<file path="src/rtl/bpi_cmd_sequencer.sv">
// -----------------------------------------------------------------------------
// bpi_cmd_sequencer
//
// Upstream stage of the BPI flash interface. Pops 16-bit command words from a
// first-word-fall-through command FIFO, decodes them, and holds the flash word
// address and write data. For each flash word it issues one EXECUTE pulse
// (with READ or WRITE) to the interface FSM. Read data strobed by LOAD is
// pushed into a readback FIFO.
//
// Command word: [4:0] opcode, [15:5] payload P.
//   0x02 NOOP
//   0x17 LOAD_ADDR  ADDR[22:16] = P[6:0], next word -> ADDR[15:0]
//   0x0C WRITE_1    next word -> WDATA, one write at ADDR
//   0x0E WRITE_N    P+1 data words, one write each, ADDR+1 after each
//   0x04 READ_1     one read at ADDR
//   0x06 READ_N     P+1 reads, ADDR+1 after each
//   other           discarded, ERR_OPCODE set
//
// Ports
//   CLK, RST          clock, asynchronous active-high reset
//   CMD_DATA/EMPTY/RD command FIFO head word, empty flag, pop strobe
//   EXECUTE           one-cycle start pulse to the interface FSM
//   READ/WRITE        request direction, held from EXECUTE until BUSY falls
//   BUSY              interface FSM busy
//   LOAD/FLASH_DQ_IN  read data strobe and data from the interface FSM
//   ADDR/WDATA        current flash word address and write data
//   RBK_DATA/WE/FULL  readback FIFO data, write strobe, full flag
//   SEQ_BUSY          high whenever the sequencer is not idle
//   ERR_OPCODE        sticky: undefined opcode seen
//   ERR_ACK           sticky: BUSY never rose after an EXECUTE
// -----------------------------------------------------------------------------
module bpi_cmd_sequencer #(
    parameter int ADDR_W      = 23,
    parameter int CNT_W       = 11,
    parameter int ACK_TIMEOUT = 8
) (
    input  logic              CLK,
    input  logic              RST,
    input  logic [15:0]       CMD_DATA,
    input  logic              CMD_EMPTY,
    output logic              CMD_RD,
    output logic              EXECUTE,
    output logic              READ,
    output logic              WRITE,
    input  logic              BUSY,
    input  logic              LOAD,
    input  logic [15:0]       FLASH_DQ_IN,
    output logic [ADDR_W-1:0] ADDR,
    output logic [15:0]       WDATA,
    output logic [15:0]       RBK_DATA,
    output logic              RBK_WE,
    input  logic              RBK_FULL,
    output logic              SEQ_BUSY,
    output logic              ERR_OPCODE,
    output logic              ERR_ACK
);

    localparam logic [4:0] OP_NOOP      = 5'h02;
    localparam logic [4:0] OP_LOAD_ADDR = 5'h17;
    localparam logic [4:0] OP_WRITE_1   = 5'h0C;
    localparam logic [4:0] OP_WRITE_N   = 5'h0E;
    localparam logic [4:0] OP_READ_1    = 5'h04;
    localparam logic [4:0] OP_READ_N    = 5'h06;

    localparam int             ACK_W    = $clog2(ACK_TIMEOUT + 1);
    localparam logic [ACK_W-1:0] ACK_LAST = ACK_W'(ACK_TIMEOUT - 1);

    typedef enum logic [2:0] {
        S_IDLE,
        S_FETCH,
        S_GET_ARG,
        S_ISSUE,
        S_WAIT_ACK,
        S_WAIT_DONE,
        S_NEXT
    } state_t;

    state_t            state_q,   state_d;
    logic [4:0]        op_q,      op_d;
    logic [ADDR_W-1:0] addr_q,    addr_d;
    logic [15:0]       wdata_q,   wdata_d;
    logic [CNT_W-1:0]  cnt_q,     cnt_d;
    logic [ACK_W-1:0]  ack_cnt_q, ack_cnt_d;
    logic              rd_q,      rd_d;
    logic              wr_q,      wr_d;
    logic              err_op_q,  err_op_d;
    logic              err_ack_q, err_ack_d;
    logic              rbk_we_q;
    logic [15:0]       rbk_data_q;

    logic              cmd_rd;
    logic              execute;
    logic [4:0]        cmd_op;
    logic              op_is_read;
    logic              op_is_burst;

    assign cmd_op      = CMD_DATA[4:0];
    assign op_is_read  = (op_q == OP_READ_1) || (op_q == OP_READ_N);
    assign op_is_burst = (op_q == OP_READ_N) || (op_q == OP_WRITE_N);

    // Next-state and control decode.
    // NOTE: every signal written here gets a default first, so no path leaves
    // one unassigned and no latch is inferred.
    always_comb begin
        state_d   = state_q;
        op_d      = op_q;
        addr_d    = addr_q;
        wdata_d   = wdata_q;
        cnt_d     = cnt_q;
        ack_cnt_d = ack_cnt_q;
        rd_d      = rd_q;
        wr_d      = wr_q;
        err_op_d  = err_op_q;
        err_ack_d = err_ack_q;
        cmd_rd    = 1'b0;
        execute   = 1'b0;

        case (state_q)
            S_IDLE: begin
                if (!CMD_EMPTY) state_d = S_FETCH;
            end

            S_FETCH: begin
                if (!CMD_EMPTY) begin
                    cmd_rd = 1'b1;
                    op_d   = cmd_op;
                    case (cmd_op)
                        OP_NOOP: state_d = S_IDLE;
                        OP_LOAD_ADDR: begin
                            addr_d[ADDR_W-1:16] = CMD_DATA[5 +: ADDR_W-16];
                            state_d             = S_GET_ARG;
                        end
                        OP_WRITE_1: begin
                            cnt_d   = '0;
                            state_d = S_GET_ARG;
                        end
                        OP_WRITE_N: begin
                            cnt_d   = CMD_DATA[5 +: CNT_W];
                            state_d = S_GET_ARG;
                        end
                        OP_READ_1: begin
                            cnt_d   = '0;
                            state_d = S_ISSUE;
                        end
                        OP_READ_N: begin
                            cnt_d   = CMD_DATA[5 +: CNT_W];
                            state_d = S_ISSUE;
                        end
                        default: begin
                            err_op_d = 1'b1;
                            state_d  = S_IDLE;
                        end
                    endcase
                end else begin
                    state_d = S_IDLE;
                end
            end

            // Argument word: low address half for LOAD_ADDR, data otherwise.
            S_GET_ARG: begin
                if (!CMD_EMPTY) begin
                    cmd_rd = 1'b1;
                    if (op_q == OP_LOAD_ADDR) begin
                        addr_d[15:0] = CMD_DATA;
                        state_d      = S_IDLE;
                    end else begin
                        wdata_d = CMD_DATA;
                        state_d = S_ISSUE;
                    end
                end
            end

            // Reads are held back while the readback FIFO cannot take data.
            S_ISSUE: begin
                if (!(op_is_read && RBK_FULL)) begin
                    execute   = 1'b1;
                    rd_d      = op_is_read;
                    wr_d      = !op_is_read;
                    ack_cnt_d = '0;
                    state_d   = S_WAIT_ACK;
                end
            end

            // A timeout abandons the rest of the command; unread burst words
            // stay in the command FIFO.
            S_WAIT_ACK: begin
                if (BUSY) begin
                    state_d = S_WAIT_DONE;
                end else if (ack_cnt_q == ACK_LAST) begin
                    err_ack_d = 1'b1;
                    rd_d      = 1'b0;
                    wr_d      = 1'b0;
                    state_d   = S_IDLE;
                end else begin
                    ack_cnt_d = ack_cnt_q + ACK_W'(1);
                end
            end

            S_WAIT_DONE: begin
                if (!BUSY) begin
                    rd_d    = 1'b0;
                    wr_d    = 1'b0;
                    state_d = S_NEXT;
                end
            end

            S_NEXT: begin
                if (op_is_burst) addr_d = addr_q + ADDR_W'(1);
                if (cnt_q == '0) begin
                    state_d = S_IDLE;
                end else begin
                    cnt_d   = cnt_q - CNT_W'(1);
                    state_d = (op_q == OP_WRITE_N) ? S_GET_ARG : S_ISSUE;
                end
            end

            default: state_d = S_IDLE;
        endcase
    end

    // NOTE: state registers use non-blocking assignments so every register
    // samples pre-edge values regardless of evaluation order.
    always_ff @(posedge CLK or posedge RST) begin
        if (RST) begin
            state_q    <= S_IDLE;
            op_q       <= 5'h0;
            addr_q     <= '0;
            wdata_q    <= 16'h0;
            cnt_q      <= '0;
            ack_cnt_q  <= '0;
            rd_q       <= 1'b0;
            wr_q       <= 1'b0;
            err_op_q   <= 1'b0;
            err_ack_q  <= 1'b0;
            rbk_we_q   <= 1'b0;
            rbk_data_q <= 16'h0;
        end else begin
            state_q    <= state_d;
            op_q       <= op_d;
            addr_q     <= addr_d;
            wdata_q    <= wdata_d;
            cnt_q      <= cnt_d;
            ack_cnt_q  <= ack_cnt_d;
            rd_q       <= rd_d;
            wr_q       <= wr_d;
            err_op_q   <= err_op_d;
            err_ack_q  <= err_ack_d;
            // Readback capture is independent of the sequencer state.
            rbk_we_q   <= LOAD;
            if (LOAD) rbk_data_q <= FLASH_DQ_IN;
        end
    end

    // The direction flags register one cycle late, so the EXECUTE cycle
    // drives READ/WRITE directly from the decoded opcode.
    assign CMD_RD     = cmd_rd;
    assign EXECUTE    = execute;
    assign READ       = rd_q | (execute & op_is_read);
    assign WRITE      = wr_q | (execute & ~op_is_read);
    assign ADDR       = addr_q;
    assign WDATA      = wdata_q;
    assign RBK_DATA   = rbk_data_q;
    assign RBK_WE     = rbk_we_q;
    assign SEQ_BUSY   = (state_q != S_IDLE);
    assign ERR_OPCODE = err_op_q;
    assign ERR_ACK    = err_ack_q;

endmodule

</file>
<file path="config.mk">
export PLATFORM = ihp-sg13g2
export DESIGN_NAME = bpi_cmd_sequencer
export DESIGN_NICKNAME = d
export VERILOG_FILES = /design/src/rtl/bpi_cmd_sequencer.sv
export SDC_FILE = /design/constraint.sdc
export NUM_CORES = 1
export LEC_CHECK = 0
export ABC_AREA = 1
export BUFFER_PORTS_ARGS = -buffer_cell sg13g2_buf_2
export CORE_ASPECT_RATIO = 0.6
export CORE_MARGIN = 22
export CORE_UTILIZATION = 45
export CTS_CLUSTER_DIAMETER = 100
export DETAILED_ROUTE_END_ITERATION = 7
export PLACE_DENSITY_LB_ADDON = 0.08
export SYNTH_ARGS = -nofsm -noshare
export SYNTH_HDL_FRONTEND = slang
export SYNTH_SLANG_ARGS = --single-unit
export TNS_END_PERCENT = 10
</file>
<file path="constraint.sdc">
create_clock -name CLK -period 2.2 [get_ports CLK]
set_input_delay 0.11 -clock CLK [delete_from_list [all_inputs] [get_ports CLK]]
set_output_delay 0.11 -clock CLK [all_outputs]
set_load 0.02 [all_outputs]
</file>
==> summary.md, run 1 <==
| Metric | Value |
|---|---|
| Mapped cell area | 0.007561 sq mm |
| CP most frequent cell | nor3_2 |
| Tightest Pin Transition | 0.4920 ns |
| Final Wtd Congestion | 0.5218 |
| Layout cell share with drive strength beyond 1 | 19.72% |
| Vias per cell | 5.873 |
| Io pins | 101 |
| CTS Buf Count | 17 |
| Final WL | 17.01 mm |
| CP peak stage delay | 0.25 ns |
| Clock power frac | 24.5% |
| Core area | 0.01642 sq mm |
| Slew headroom | 80.38% |
| HPWL Detailed | 13.43 mm |
| Total design power | 6548 uW |
| VDD IR max | 9899 uV |
| Die Y | 144.4 microns |
| Routed len/inst | 26.62 microns |
| Starting DRT DRC Count | 212 |
| Failing checks | fanout limit |
| DR WL Metal3 | 8.981 mm |
| Fin crit share | 90.32% |
| Die Area | 0.03052 sq mm |
| Seq/Total Area, Yosys | 53.79% |
| Slew Limit Fails | 0 |
| Final Hold Viols | 0 |
| RSZ-0062 raised after global routing | false |
| Syn. warnings | 1 |
| Number of diodes | 0 |
| Synth unique cells | 27 |
| Synth-to-layout area growth | 29.13% |
| Skew-Pair Late Insertion Delay | 0.30 ns |
| CP required | 2.37 ns |
| Max-cap violations | 0 |
| Worst endpoint data arrival time | 2.15 ns |
| Switching power share of the total | 28.88% |
| Starting Density | 46.05% |
| Clk sinks | 83 |
| Cell Rows | 26 |
| Top cells by count, synth | dfrbpq_1 (83), inv_1 (68), nor2_1 (54), nand2_1 (53), a22oi_1 (32) |
| Yosys top cell area share | 53.79% |
| WP buf/inv | 1 |
| Mapped Nets | 509 |
| CTS tree | built |
| Setup tns final | 0 ns |
| Final net count | 666 |
| Crit-path cells | nand2_2 -> nor3_2 -> nand4_1 -> nor3_2 -> nand4_1 -> nor3_2 -> nand4_1 -> buf_4 -> nor3_2 -> nand2_2 -> nand2_1 -> nand3_1 -> a21oi_1 |
| Post-route setup slack | 0.2129 ns |
| Count of port buffers added during placement | 100 |
| Net switching power | 1891 uW |
| Gate power share | 28.6% |
| Die X | 211.3 microns |
| Htree depth | 4 |
| Pre-CTS setup slack | 0.1701 ns |
| Hold Crit Class | primary input to flop |
| Crit path time final | 1.987 ns |
| Internal power | 4656 uW |
| Cell taking the most area after synthesis | dfrbpq_1 |
| Top_reg_cell synth | dfrbpq_1 |
| Status | complete, but fails checks |
| Delay-heaviest family, CP | simple AND/OR/NAND/NOR gates |
| Global Route Usage Sum | 7.676% |
| ANT nets after route | 0 |
| Max Clk Rate | 503.2 MHz |
| Setup-violating endpoint count in the final report | 0 |
| Setup CP Type | flop to flop |
| CTS Root Cell | buf_8 |
| DRC | 0 |
| Routed Metal4 length | 265 microns |
| Largest net degree at the start of global routing | 17 |
| Pre-Repair DR Iteration Count | 4 |
| Worst-path fanout max | 4 |
| Clock slew at reported path FFs | 0.03 ns |
| Post-Syn Area per Cell | 16.05 sq um |
| First-pass GRT wire length | 26.58 mm |
| CP max stage cell | nand4_1 |
| Worst Setup Start Kind | flop |
| Vias in the first global route | 4047 |
| Area contributors post-synth | dfrbpq_1 (54%), mux2_1 (6.7%), nor2_1 (5.2%) |
| Lkg Pwr | 0.4802 uW |
| Resized cells post-CTS | 0 |
| Worst Clk Skew | 0.004574 ns |
| Gate Count Post-Synth | 471 |
| P per Cell Area | 670.6 mW/mm^2 |
| Max-fanout violation count | 1 |
| Initial antenna violation count | 0 |
| Max Root-Sink Buffers | 2 |
| Gr ovfl total | 0 |
| Flops & latches, synth | 83 |
| Wl on Metal2 | 7.736 mm |
| Crit end category | flop |
| Via count | 3753 |
| Flop pwr share | 46.9% |
| Tap Count | 0 |
| Cell with the most instances after synthesis | dfrbpq_1 |
[final timing paths]
kind                                          start                        to  slack [ns]  cells after the start
setup / recovery                ADDR[1]$_DFFE_PP0P_      ADDR[22]$_DFFE_PP0P_        0.21                     13
hold / removal                          CMD_DATA[2]       op_q[2]$_DFFE_PP0P_        0.01                      3
setup reg to reg                ADDR[1]$_DFFE_PP0P_      ADDR[22]$_DFFE_PP0P_        0.21                     13
hold reg to reg            ack_cnt_q[3]$_DFFE_PP0P_  ack_cnt_q[3]$_DFFE_PP0P_        0.28                      1
max in group asynchronous                       RST      ADDR[13]$_DFFE_PP0P_        1.48                      4
min in group asynchronous                       RST      WDATA[0]$_DFFE_PP0P_        0.23                      2
[area by class of cell]
class / instances / area (sq um)
sequential: 83 / 4066
clock inverter: 13 / 70.76
timing repair buffer: 157 / 1528
inverter: 69 / 377.4
clock buffer: 17 / 749.3
fill: 886 / 6653
multi-input combinational: 300 / 2972
[sequential cells by signal, indices dropped and copies added, names as in the netlist]
register	count
ERR_ACK	1
ack_cnt_q	4
rd_q	1
state_q	3
cnt_q	11
op_q	5
RBK_DATA	16
ADDR	23
RBK_WE	1
WDATA	16
ERR_OPCODE	1
wr_q	1
[metrics by stage]
stage,util (%),cell area (sq um),std cells,hold WS (ns)
floorplan,-,7561,471,0.1422
global placement,52.20,8569,586,0.2669
detailed placement,52.20,8569,586,0.2688
CTS,59.08,9700,635,0.0003027
global route,59.47,9763,639,0.001343
finish,59.47,9763,639,0.01141
[power groups by stage]
stage / logic, uW / registers [uW] / clock network (uW)
3_3_place_gp: 1840 / 3080 / 0
2_1_floorplan: 1010 / 3240 / 0
4_1_cts: 1880 / 3070 / 1630
5_1_grt: 2080 / 3120 / 1690
3_5_place_dp: 1860 / 3080 / 0
6_report: 1870 / 3070 / 1600
[cells in the final DEF, fill, tap and decap left out, types with 3 or more instances in the layout]
cell type	count
buf_2	100
dfrbpq_1	83
inv_1	81
nor2_1	54
nand2_1	53
buf_1	34
a22oi_1	32
o21ai_1	31
mux2_1	28
dlygate4sd3_1	22
a21oi_1	21
nand3_1	20
buf_16	16
nor3_1	13
nor2b_1	10
nand4_1	6
xnor2_1	6
nor3_2	4
nand3b_1	4
nor4_1	4
nand2b_1	3
[metal layers]
| layer | global-route usage, % | share of wire [%] |
|---|---|---|
| Metal5 | 0 | 0.15 |
| Metal4 | 0 | 1.6 |
| Metal3 | 14.36 | 53 |
| Metal2 | 16.50 | 45 |
[worst min-delay path: stages]
cell and delay [ns]:
buf_2 0.07, nand2_1 0.04, o21ai_1 0.05
[cells by family after synthesis]
family	after synthesis	share of synthesized area [%]
and+or+nand+nor	176	19.49
AOI/OAI and AO/OA	88	11.55
buffers and inverters	88	6.913
DFF	83	53.79
muxes	28	6.721
xor gates and xnor gates	8	1.536
[what timing repair did]
| item | CTS | global route |
|---|---|---|
| hold buffers | 19 | 3 |
| setup buffers | 0 | 1 |
| endpoints found under the setup margin | 0 | 5 |
| hold endpoints to repair | 19 | 3 |
(Power assumes the default switching activity.)
==> inputs of run 2 (changes only) <==
- PLACE_DENSITY: default -> 0.67
- PLACE_DENSITY_LB_ADDON: 0.08 -> default
==> run 2 against run 1 <==
Compared with the run above:
- the flow still finishes with violations (fanout limit)
- hold slack got worse by 0.0014 ns
- sequential power barely moved
- clock skew shrank 0.00062 ns
- sequential share of layout area increased by 0.14 points
- non-clock buffer count is 1 lower
- combinational power is essentially flat
==> summary.md, run 2 (synthesis gave the netlist of run 1 again) <==
| Metric | Value |
|---|---|
| Die X | 211.3 microns |
| Worst-path fanout max | 4 |
| DRC | 0 |
| CP endpoint | ADDR[22]$_DFFE_PP0P_ |
| Delay-heaviest family, CP | simple AND/OR/NAND/NOR gates |
| Number of diodes | 0 |
| CTS Buf Count | 17 |
| Most frequent cells in the layout | buf_2 (101), dfrbpq_1 (83), inv_1 (81) |
| HPWL Detailed | 13.89 mm |
| Crit end category | flop |
| Vias in the first global route | 3960 |
| Io pins | 101 |
| Crit path depth | 14 |
| Max Clk Rate | 511.6 MHz |
| Fin crit share | 88.85% |
| Gr ovfl total | 0 |
| Largest net degree at the start of global routing | 17 |
| Synth-to-layout area growth | 28.70% |
| Setup CP Type | flop to flop |
| Setup tns final | 0 ns |
| Most common cell after layout, fill and taps aside | buf_2 |
| Area of the multi-input gates | 0.002972 sq mm |
| CTS tree | built |
| Clk sinks | 83 |
| Gate power share | 28.7% |
| Die Area | 0.03052 sq mm |
| CP peak stage delay | 0.25 ns |
| Tap Count | 0 |
| Core area | 0.01642 sq mm |
| Tightest Pin Transition | 0.3634 ns |
| Crit-path cells | nand2_2 -> nor3_2 -> nand4_1 -> buf_2 -> nor3_2 -> nand4_1 -> nor3_2 -> nand4_1 -> buf_4 -> nor3_2 -> nand2_2 -> nand2_1 -> nand3_1 -> a21oi_1 |
| Routed len/inst | 27.26 microns |
| Slew Limit Fails | 0 |
| Internal power | 4655 uW |
| Setup-violating endpoint count in the final report | 0 |
| Failing checks | fanout limit |
| Switching power share of the total | 28.94% |
| Status | complete, but fails checks |
| P per Cell Area | 673.3 mW/mm^2 |
| Slew headroom | 85.51% |
| ANT nets after route | 0 |
| Fill cell count | 875 |
| Worst Clk Skew | 0.003955 ns |
| Worst reg2reg endpoint | ADDR[22]$_DFFE_PP0P_ |
| Final Hold Viols | 0 |
| Worst endpoint data arrival time | 2.12 ns |
| Cell Rows | 26 |
| Pre-Repair DR Iteration Count | 4 |
| Crit path time final | 1.955 ns |
| CP required | 2.37 ns |
| Starting Density | 46.05% |
| Global Route Usage Sum | 7.686% |
| Clock slew at reported path FFs | 0.03 ns |
| Net switching power | 1896 uW |
| Worst reg-to-reg setup slack | 0.25 ns |
| Largest register FFs | 23 |
| Setup crit start | ADDR[1]$_DFFE_PP0P_ |
| Final WL | 17.39 mm |
| Max-fanout violation count | 1 |
| VDD IR max | 5766 uV |
| Max Root-Sink Buffers | 2 |
| WP buf/inv | 2 |
| Die Y | 144.4 microns |
| Final Wtd Congestion | 0.5550 |
| Register Area | 0.004066 sq mm |
| Starting DRT DRC Count | 173 |
| Vias per cell | 5.969 |
| Htree depth | 4 |
| Final net count | 665 |
| Worst reg-to-reg path cell count | 14 |
| Flop pwr share | 47.0% |
| First-pass GRT wire length | 26.74 mm |
| CP max stage cell | nand4_1 |
| Total design power | 6551 uW |
| Via count | 3808 |
| RSZ-0062 raised after global routing | false |
| Resized cells post-CTS | 0 |
| Clock power frac | 24.3% |
| Layout cell share with drive strength beyond 1 | 19.91% |
| Max-cap violations | 0 |
| CTS Root Cell | buf_8 |
| RR Startpoint | ADDR[1]$_DFFE_PP0P_ |
| Count of port buffers added during placement | 100 |
| Final hold slack | 0.009968 ns |
| Lkg Pwr | 0.4848 uW |
| CP most frequent cell | nor3_2 |
| Initial antenna violation count | 0 |
| Worst Setup Start Kind | flop |
| Hold Crit Class | primary input to flop |
| Skew-Pair Late Insertion Delay | 0.29 ns |
run 2: power by group through the flow:
stage | registers [uW] | clock network (uW) | logic (uW)
floorplan | 3240 | 0 | 1010
global placement | 3080 | 0 | 1830
detailed placement | 3090 | 0 | 1860
CTS | 3080 | 1620 | 1880
global route | 3130 | 1670 | 2080
finish | 3080 | 1590 | 1880
run 2: metal layers:
| layer | routed length [microns] | GRT usage, % | share of wire, % |
|---|---|---|---|
| Metal5 | 14 | 0 | 0.081 |
| Metal3 | 9084 | 14.65 | 52 |
| Metal2 | 7803 | 16.16 | 45 |
| Metal4 | 489 | 0 | 2.8 |
run 2: metrics by stage:
stage	cell area, sq um	instances	setup WS (ns)	utilization, %
after floorplan	7561	471	0.4376	-
after global placement	8569	586	0.3652	52.20
after detailed placement	8569	586	0.1422	52.20
after CTS	9667	633	0.1115	58.89
after global routing	9731	638	0.06986	59.27
final	9731	638	0.2452	59.27
run 2: what timing repair did:
| action | CTS | global route |
|---|---|---|
| hold endpoints to repair | 17 | 2 |
| endpoints found under the setup margin | 0 | 5 |
| setup buffers | 0 | 3 |
| hold buffers | 17 | 2 |
run 2: cell type report:
cell class,count,share of cell area (%)
multi-input cells,300,30.54
repair buffers,156,15.36
inverters,69,3.878
flip-flops and latches,83,41.79
clock buffers,17,7.701
clock inverters,13,0.7272
run 2: how the worst min path moves through the flow:
| stage | startpoint | to | slack [ns] | cells after the start |
|---|---|---|---|---|
| after floorplan | LOAD | RBK_WE$_DFF_PP0_ | 0.14 | 0 |
| after global placement | ack_cnt_q[3]$_DFFE_PP0P_ | ack_cnt_q[3]$_DFFE_PP0P_ | 0.27 | 1 |
| after detailed placement | ack_cnt_q[3]$_DFFE_PP0P_ | ack_cnt_q[3]$_DFFE_PP0P_ | 0.27 | 1 |
| after CTS | FLASH_DQ_IN[9] | RBK_DATA[9]$_DFFE_PP0P_ | 0.0008 | 2 |
| after global routing | FLASH_DQ_IN[4] | RBK_DATA[4]$_DFFE_PP0P_ | 0.002 | 2 |
| final | FLASH_DQ_IN[9] | RBK_DATA[9]$_DFFE_PP0P_ | 0.01 | 2 |
run 2: worst register-to-register path: cells and delay by family (launching register included):
| family | cells | stage delay (ns) |
|---|---|---|
| AND/OR/NAND/NOR | 11 | 1.31 |
| flip-flops | 1 | 0.20 |
| AO/OA/AOI/OAI | 1 | 0.08 |
| buffers and inverters | 2 | 0.22 |
==> inputs of run 3 (changes only) <==
- CELL_PAD_IN_SITES_DETAIL_PLACEMENT: default -> 1
- CELL_PAD_IN_SITES_GLOBAL_PLACEMENT: default -> 1
- CORE_UTILIZATION: 45 -> 44
- CTS_BUF_LIST: default -> sg13g2_buf_8
- PLACE_DENSITY: 0.67 -> 0.82
==> run 3 against run 2 <==
Compared with the run above:
- the run still ends with fanout limit unresolved
- wire length increased by 6.5%
- critical path depth decreased by 2
- via count decreased by 2.8%
- setup slack got worse by 0.10 ns
- power decreased by 8.7%
- critical path type unchanged
- largest cell class unchanged
==> summary.md, run 3 (synthesis gave the netlist of run 1 again) <==
| Metric | Value |
|---|---|
| Status | complete, but fails checks |
| Failing checks | fanout limit |
| Max-fanout violation count | 1 |
| CTS Root Cell | buf_8 |
| Number of diodes | 0 |
| Fill cell count | 1138 |
| Hold Path End | RBK_DATA[9]$_DFFE_PP0P_ |
| Hold Crit Class | primary input to flop |
| Max-cap violations | 0 |
| Worst Clk Skew | 0.003997 ns |
| Final net count | 645 |
| Max Root-Sink Buffers | 2 |
| Routed len/inst | 29.96 microns |
| Core area | 0.01661 sq mm |
| WP buf/inv | 1 |
| Worst-path fanout max | 4 |
| Most common cell after layout, fill and taps aside | buf_2 |
| Post-route setup slack | 0.1412 ns |
| CP most frequent cell | nor3_2 |
| Final Hold Viols | 0 |
| RR Startpoint | ADDR[1]$_DFFE_PP0P_ |
| Die Area | 0.03103 sq mm |
| Die Y | 145.5 microns |
| Max Clk Rate | 485.7 MHz |
| CP max stage cell | nand4_1 |
| CTS Buf Count | 17 |
| Final cell count without fillers | 618 |
| Delay-heaviest family, CP | simple AND/OR/NAND/NOR gates |
| CP peak stage delay | 0.26 ns |
| Final Core Density | 54.68% |
| Tap Count | 0 |
| VDD IR max | 7158 uV |
| Most frequent cells in the layout | buf_2 (102), dfrbpq_1 (83), inv_1 (81) |
| DRC | 0 |
| Worst reg-to-reg path cell count | 12 |
| Worst Setup Start Kind | flop |
| Hold path depth | 2 |
| Clk sinks | 83 |
| Starting Density | 45.53% |
| RSZ-0062 raised after global routing | true |
| Slew headroom | 81.92% |
| Fin crit share | 93.58% |
| Setup crit start | ADDR[1]$_DFFE_PP0P_ |
| CP required | 2.30 ns |
| Via count | 3701 |
| Slew Limit Fails | 0 |
| Tightest Pin Transition | 0.4533 ns |
| Crit path time final | 2.059 ns |
| Final hold slack | 0.07007 ns |
| Count of port buffers added during placement | 100 |
| Setup-violating endpoint count in the final report | 0 |
| Crit end category | flop |
| Pre-CTS setup slack | 0.1165 ns |
| Final Wtd Congestion | 0.5874 |
| Vias in the first global route | 4145 |
| Vias per cell | 5.989 |
| Starting DRT DRC Count | 210 |
| Clock slew at reported path FFs | 0.03 ns |
| Gr ovfl total | 0 |
| Layout cell share with drive strength beyond 1 | 20.71% |
| Io pins | 101 |
| Worst reg2reg endpoint | ADDR[21]$_DFFE_PP0P_ |
| Synth-to-layout area growth | 20.09% |
| Setup CP Type | flop to flop |
| Pre-Repair DR Iteration Count | 4 |
| Cell Rows | 26 |
| Htree depth | 4 |
| ANT nets after route | 0 |
| HPWL Detailed | 14.89 mm |
| Final WL | 18.52 mm |
| Die X | 213.2 microns |
| HP Start | FLASH_DQ_IN[9] |
| Global Route Usage Sum | 8.033% |
| P per Cell Area | 658.6 mW/mm^2 |
| Largest net degree at the start of global routing | 17 |
| CTS tree | built |
| Placed cells | 585 |
| Worst reg-to-reg setup slack | 0.14 ns |
| Crit-path cells | nand2_2 -> nor3_2 -> nand4_1 -> nor3_2 -> nand4_1 -> nor3_2 -> nand4_1 -> buf_2 -> nor3_2 -> nor2_1 -> nand3b_1 -> a21oi_1 |
| Lkg Pwr | 0.4580 uW |
| Setup tns final | 0 ns |
| First-pass GRT wire length | 28.34 mm |
| Worst endpoint data arrival time | 2.16 ns |
| Skew-Pair Late Insertion Delay | 0.23 ns |
| Largest register FFs | 23 |
| Initial antenna violation count | 0 |
[run 3: per-layer routing]
metal	wire, microns	track usage (%)	vias to the layer above
Metal1	-	-	1920
Metal2	8818	17.43	1733
Metal3	9504	14.90	48
Metal4	191	0	0
Metal5	0	0	-
[run 3: what timing repair did]
| item | in CTS | in global routing |
|---|---|---|
| gates resized for setup | 0 | 1 |
| setup endpoints to repair | 0 | 16 |
| hold buffers | 1 | 0 |
| hold endpoints to repair | 1 | 0 |
| setup buffers | 0 | 2 |
[run 3: metrics by stage]
step	area (sq um)	total power (uW)
floorplan	7561	4256
global placement	8564	4892
detailed placement	8564	4996
CTS	9052	6006
global route	9079	6297
finish	9079	5979
[run 3: worst reg2reg max path, stage by stage, from the launching register on]
cell and delay, ns:
dfrbpq_1 0.22, nand2_2 0.09, nor3_2 0.10, nand4_1 0.24, nor3_2 0.16, nand4_1 0.26, nor3_2 0.17, nand4_1 0.14
buf_2 0.12, nor3_2 0.15, nor2_1 0.07, nand3b_1 0.11, a21oi_1 0.09
[run 3: power breakdown]
| part | internal (uW) | total (uW) | switching [uW] |
|---|---|---|---|
| registers | 2820 | 3080 | 269 |
| clock network | 580 | 989 | 409 |
| logic | 715 | 1910 | 1190 |
[run 3: final cells by class]
type / count / area, sq um / area share, %
inverters: 69 / 377.4 / 4.157
flip-flops and latches: 83 / 4066 / 44.78
clock buffers: 17 / 401.0 / 4.416
clock inverters: 13 / 70.76 / 0.7794
repair buffers: 136 / 1181 / 13.01
multi-input cells: 300 / 2983 / 32.85
[run 3: worst max-delay path by stage]
| stage | end | slack (ns) | cells past startpoint |
|---|---|---|---|
| after detailed placement | ADDR[21]$_DFFE_PP0P_ | 0.12 | 11 |
| after global placement | ADDR[20]$_DFFE_PP0P_ | 0.33 | 12 |
| after floorplan | ADDR[0]$_DFFE_PP0P_ | 0.44 | 1 |
| after CTS | ADDR[21]$_DFFE_PP0P_ | 0.07 | 11 |
| final | ADDR[21]$_DFFE_PP0P_ | 0.14 | 12 |
| after global routing | ADDR[18]$_DFFE_PP0P_ | -0.02 | 13 |
